==> src/rtl/demux_pkg.sv <==
// Shared definitions for the stream demultiplexer: FSM encoding, channel limit
// and the select range check.
package demux_pkg;

  localparam int MAX_CH = 16;

  typedef enum logic [1:0] {
    IDLE = 2'd0,
    LOCK = 2'd1,
    DROP = 2'd2
  } state_t;

  function automatic logic sel_in_range(input int sel, input int num_ch);
    return (sel < num_ch) && (sel < MAX_CH);
  endfunction

endpackage

==> src/rtl/demux_out_reg.sv <==
// Single-slot output register holding one beat plus the channel it is destined for.
// A load takes priority over a drain, so a slot can be replaced without a bubble.
module demux_out_reg #(
  parameter int DATA_W = 8,
  parameter int SEL_W  = 2
) (
  input  logic              clk,
  input  logic              rst,
  input  logic              load,
  input  logic              drain,
  input  logic [SEL_W-1:0]  load_ch,
  input  logic [DATA_W-1:0] load_data,
  input  logic              load_last,
  output logic              vld,
  output logic [SEL_W-1:0]  ch,
  output logic [DATA_W-1:0] data,
  output logic              last
);

  always_ff @(posedge clk or posedge rst) begin
    if (rst) begin
      vld  <= 1'b0;
      ch   <= '0;
      data <= '0;
      last <= 1'b0;
    end else if (load) begin
      vld  <= 1'b1;
      ch   <= load_ch;
      data <= load_data;
      last <= load_last;
    end else if (drain) begin
      vld <= 1'b0;
    end
  end

endmodule

==> src/rtl/stream_demux_n.sv <==
// Parametrised 1:N packet stream demultiplexer with a registered output slot.
// The destination is locked on the first beat; out-of-range packets are dropped and counted.
module stream_demux_n
  import demux_pkg::*;
#(
  parameter int DATA_W = 8,
  parameter int NUM_CH = 4,
  parameter int SEL_W  = $clog2(NUM_CH),
  parameter int CNT_W  = 8
) (
  input  logic              clk,
  input  logic              rst,
  input  logic              s_valid,
  output logic              s_ready,
  input  logic [DATA_W-1:0] s_data,
  input  logic [SEL_W-1:0]  s_sel,
  input  logic              s_last,
  output logic [NUM_CH-1:0] m_valid,
  input  logic [NUM_CH-1:0] m_ready,
  output logic [DATA_W-1:0] m_data,
  output logic              m_last,
  output logic              drop_pulse,
  output logic [CNT_W-1:0]  drop_cnt
);

  state_t             state;
  state_t             state_next;
  logic [SEL_W-1:0]   lock_ch;
  logic [SEL_W-1:0]   load_ch;
  logic [SEL_W-1:0]   out_ch;
  logic               out_vld;
  logic               drain;
  logic               free;
  logic               load;
  logic               drop;
  logic               sel_ok;

  // Only the ready bit of the channel currently holding the slot matters.
  assign drain  = m_ready[out_ch];
  assign free   = !out_vld || drain;
  assign sel_ok = sel_in_range(int'(s_sel), NUM_CH);

  always_ff @(posedge clk or posedge rst) begin
    if (rst) begin
      state   <= IDLE;
      lock_ch <= '0;
    end else begin
      state <= state_next;
      if (state == IDLE && load) begin
        lock_ch <= s_sel;
      end
    end
  end

  always_comb begin
    state_next = state;
    s_ready    = 1'b0;
    load       = 1'b0;
    drop       = 1'b0;
    load_ch    = s_sel;
    unique case (state)
      IDLE: begin
        if (sel_ok) begin
          s_ready = free;
          load    = s_valid && free;
          if (load && !s_last) begin
            state_next = LOCK;
          end
        end else begin
          s_ready = 1'b1;
          drop    = s_valid;
          if (s_valid && !s_last) begin
            state_next = DROP;
          end
        end
      end
      LOCK: begin
        s_ready = free;
        load    = s_valid && free;
        load_ch = lock_ch;
        if (load && s_last) begin
          state_next = IDLE;
        end
      end
      DROP: begin
        s_ready = 1'b1;
        drop    = s_valid;
        if (s_valid && s_last) begin
          state_next = IDLE;
        end
      end
      default: state_next = IDLE;
    endcase
  end

  demux_out_reg #(
    .DATA_W (DATA_W),
    .SEL_W  (SEL_W)
  ) u_out_reg (
    .clk       (clk),
    .rst       (rst),
    .load      (load),
    .drain     (drain),
    .load_ch   (load_ch),
    .load_data (s_data),
    .load_last (s_last),
    .vld       (out_vld),
    .ch        (out_ch),
    .data      (m_data),
    .last      (m_last)
  );

  always_comb begin
    m_valid = '0;
    if (out_vld) begin
      m_valid[out_ch] = 1'b1;
    end
  end

  // Saturating drop counter; the pulse keeps firing once the count is pinned.
  always_ff @(posedge clk or posedge rst) begin
    if (rst) begin
      drop_pulse <= 1'b0;
      drop_cnt   <= '0;
    end else begin
      drop_pulse <= drop;
      if (drop && drop_cnt != '1) begin
        drop_cnt <= drop_cnt + 1'b1;
      end
    end
  end

endmodule

==> config.mk <==
export PLATFORM = ihp-sg13g2
export DESIGN_NAME = stream_demux_n
export DESIGN_NICKNAME = d
export VERILOG_FILES = /design/src/rtl/demux_pkg.sv /design/src/rtl/demux_out_reg.sv /design/src/rtl/stream_demux_n.sv
export SDC_FILE = /design/constraint.sdc
export NUM_CORES = 1
export LEC_CHECK = 0
export BUFFER_PORTS_ARGS = -buffer_cell sg13g2_buf_1
export CAP_MARGIN = 20
export CORE_MARGIN = 24
export CORE_UTILIZATION = 30
export CTS_CLUSTER_SIZE = 7
export DETAILED_ROUTE_END_ITERATION = 10
export SYNTH_ARGS = -nofsm -noshare
export SYNTH_HDL_FRONTEND = slang
export SYNTH_SLANG_ARGS = --single-unit
==> constraint.sdc <==
create_clock -name clk -period 1.5 [get_ports clk]
set_clock_uncertainty 0.1 [all_clocks]
set_input_delay 0.3 -clock clk [delete_from_list [all_inputs] [get_ports clk]]
set_output_delay 0.3 -clock clk [all_outputs]
set_load 0.005 [all_outputs]
==> flow_summary.yaml <==
status:
  status: "complete, no violations"
route:
  viasPerCell: 4.92
  wl_per_cell_um: 29.3
  routed_wl_um: 2840
  dr.pass1.iters: 3
  antenna_left: 0
  via_count: 477
  drc: 0
  drtIter0Drc: 29
die:
  taps: 0
  dieArea_mm2: 0.0129
  die_height_um: 114
  rows: 16
  die_w_um: 114
  core_mm2: 0.00398
  io_pins: 41
  start_util: 0.326
pwr:
  ir_worst_vdd_mv: 6.13
  cellPowerDensity_mw_per_mm2: 931
  p_leak_nw: 157
clock_tree:
  h-tree-depth: 2
  post_cts_resized: 0
  clkLatencyLatePin_ns: 0.18
  cts_post_setup_buffers_inserted: 0
  clock-sinks: 15
  cts_buffer_depth: 2
  cts_tree: "done"
  holdBufCountCts: 0
  cts.clk_slew.worst_paths_ns: 0.05
  cts_root_buffer: "buf_2"
  numCtsBuffers: 5
cells_and_area:
  regArea_um2: 735
  layout-drive-gt1-share: 0.134
  antenna_cells: 0
  multi_input_area_um2: 445
  post-route-util: 0.392
  nNetsFinal: 116
  n_fill_cell: 254
  stdcell_count: 97
  area_growth_pct: 20.3
logic_synthesis:
  yosys-top-cells-count: "15 x dfrbpq_1, 15 x mux2_1, 9 x buf_1"
  ys_ff_latch: 15
  synth.distinct_cells: 14
  synth_seq_area_share: 0.566
  synth_top_area_share: 0.566
  syn_area_per_cell_um2: 21.6
  synth_top_area_cell: "dfrbpq_1"
  ys.flop_type: "dfrbpq_1"
  ys_top_cells_by_area: "dfrbpq_1 57%, mux2_1 21%, buf_1 5.0%"
  netlist_instances: 60
  ys_warn_count: 1
  syn_area_mm2: 0.00130
grt:
  grt_pass1_wl_um: 4130
  grt_use_total: 0.0335
  antenna_found_initial: 0
  grt_pass1_vias: 542
  overflow: 0
  grt_max_degree: 9
timing:
  finalSetupViolations: 0
  drv_fanout: 0
  fmax_mhz: 782
  setup_ws_ns: 0.222
  relSlewSlack: 0.897
  whs_ns: 0.200
  fin_setup_tns_ns: 0
  period_share: 0.852
  period_minus_slack_ns: 1.28
  hold_viol: 0
  tightest_slew_ns: 0.257
  rsz0062_at_grt: "no"
  slew_viol_final: 0
setup_path:
  critPathSlowestCell: "dfrbpq_1"
  critPathKind: "register to register"
  crit_chain: "mux2_2 -> nor2_2 -> or3_2 -> buf_2 -> mux2_2"
  crit_fanout: 7
  cp-start-kind: "register"
  critical_path_arrival_ns: 1.25
  cp-end-kind: "register"
  cpPeakStageDelay_ns: 0.27
  cpMostUsedCell: "mux2_2"
  required_ns: 1.47
placement:
  pre_cts_ws_ns: 0.199
  dp_cells: 91
  dpl.hpwl_um: 2430
  port_buffers: 31
  place_congestion: 0.480
hold_path:
  hp-class: "input pin to register"
flow_run:
  max_cap_viol_count: 0
layout by cell type, fill, tap and decap left out:
master,n
buf_2,7
nand2_1,2
nand2b_1,1
inv_1,5
mux2_1,15
and3_1,1
mux2_2,3
nor2_2,2
nor4_1,1
nor2_1,4
or3_2,1
dfrbpq_1,15
tielo,9
buf_1,31
final cells by class:
type	count	share of cell area
flip-flops and latches	15	0.471
multi-input cells	30	0.285
repair buffers	33	0.156
tie cells	9	0.0419
clock buffers	5	0.0291
inverters	4	0.0140
clock inverters	1	0.00349
routing by layer:
metal   track usage  vias up  wire length, um
Metal1            -      267                -
Metal2       0.0940      208             1700
Metal3       0.0458        2             1140
Metal4            0        0                7
Metal5            0        -                0
worst max-delay path, delay by kind of cell (launching register included):
kind | cells | cell delay (ns)
buffers and inverters | 1 | 0.16
muxes | 2 | 0.42
DFF | 1 | 0.27
and+or+nand+nor | 2 | 0.22
state kept, by name, indices dropped and copies added (netlist names):
register,flops
u_out_reg.data,8
lock_ch,2
u_out_reg.ch,2
state,1
u_out_reg.last,1
u_out_reg.vld,1
through the flow:
step	cell area, um^2	power (W)
floorplan	1360	0.00116
global placement	1510	0.00130
detailed placement	1510	0.00132
CTS	1560	0.00148
global route	1560	0.00154
finish	1560	0.00145
where the power goes:
group / switching, W / internal (W)
Combinational: 0.000162 / 0.000254
Sequential: 0.0000803 / 0.000797
Clock: 0.0000900 / 0.0000678
logic make-up after synthesis:
kind of cell,after synthesis,share of synthesized area
mux,18,0.256
flops,15,0.566
buf+inv,14,0.0853
simple gates,12,0.0867
other cells,1,0.00559
path summary, 6_finish.rpt:
kind	slack [ns]	from	depth (start not counted)	endpoint
max in group asynchronous	0.71	rst	3	lock_ch[0]
hold / removal	0.20	s_valid	3	u_out_reg.vld
min in group asynchronous	0.39	rst	2	u_out_reg.data[0]
setup reg to reg	0.22	u_out_reg.ch[0]	5	u_out_reg.data[0]
setup / recovery	0.22	u_out_reg.ch[0]	5	u_out_reg.data[0]
hold reg to reg	0.22	u_out_reg.data[6]	1	u_out_reg.data[6]
Note: power is estimated with default switching activity, not from simulation.
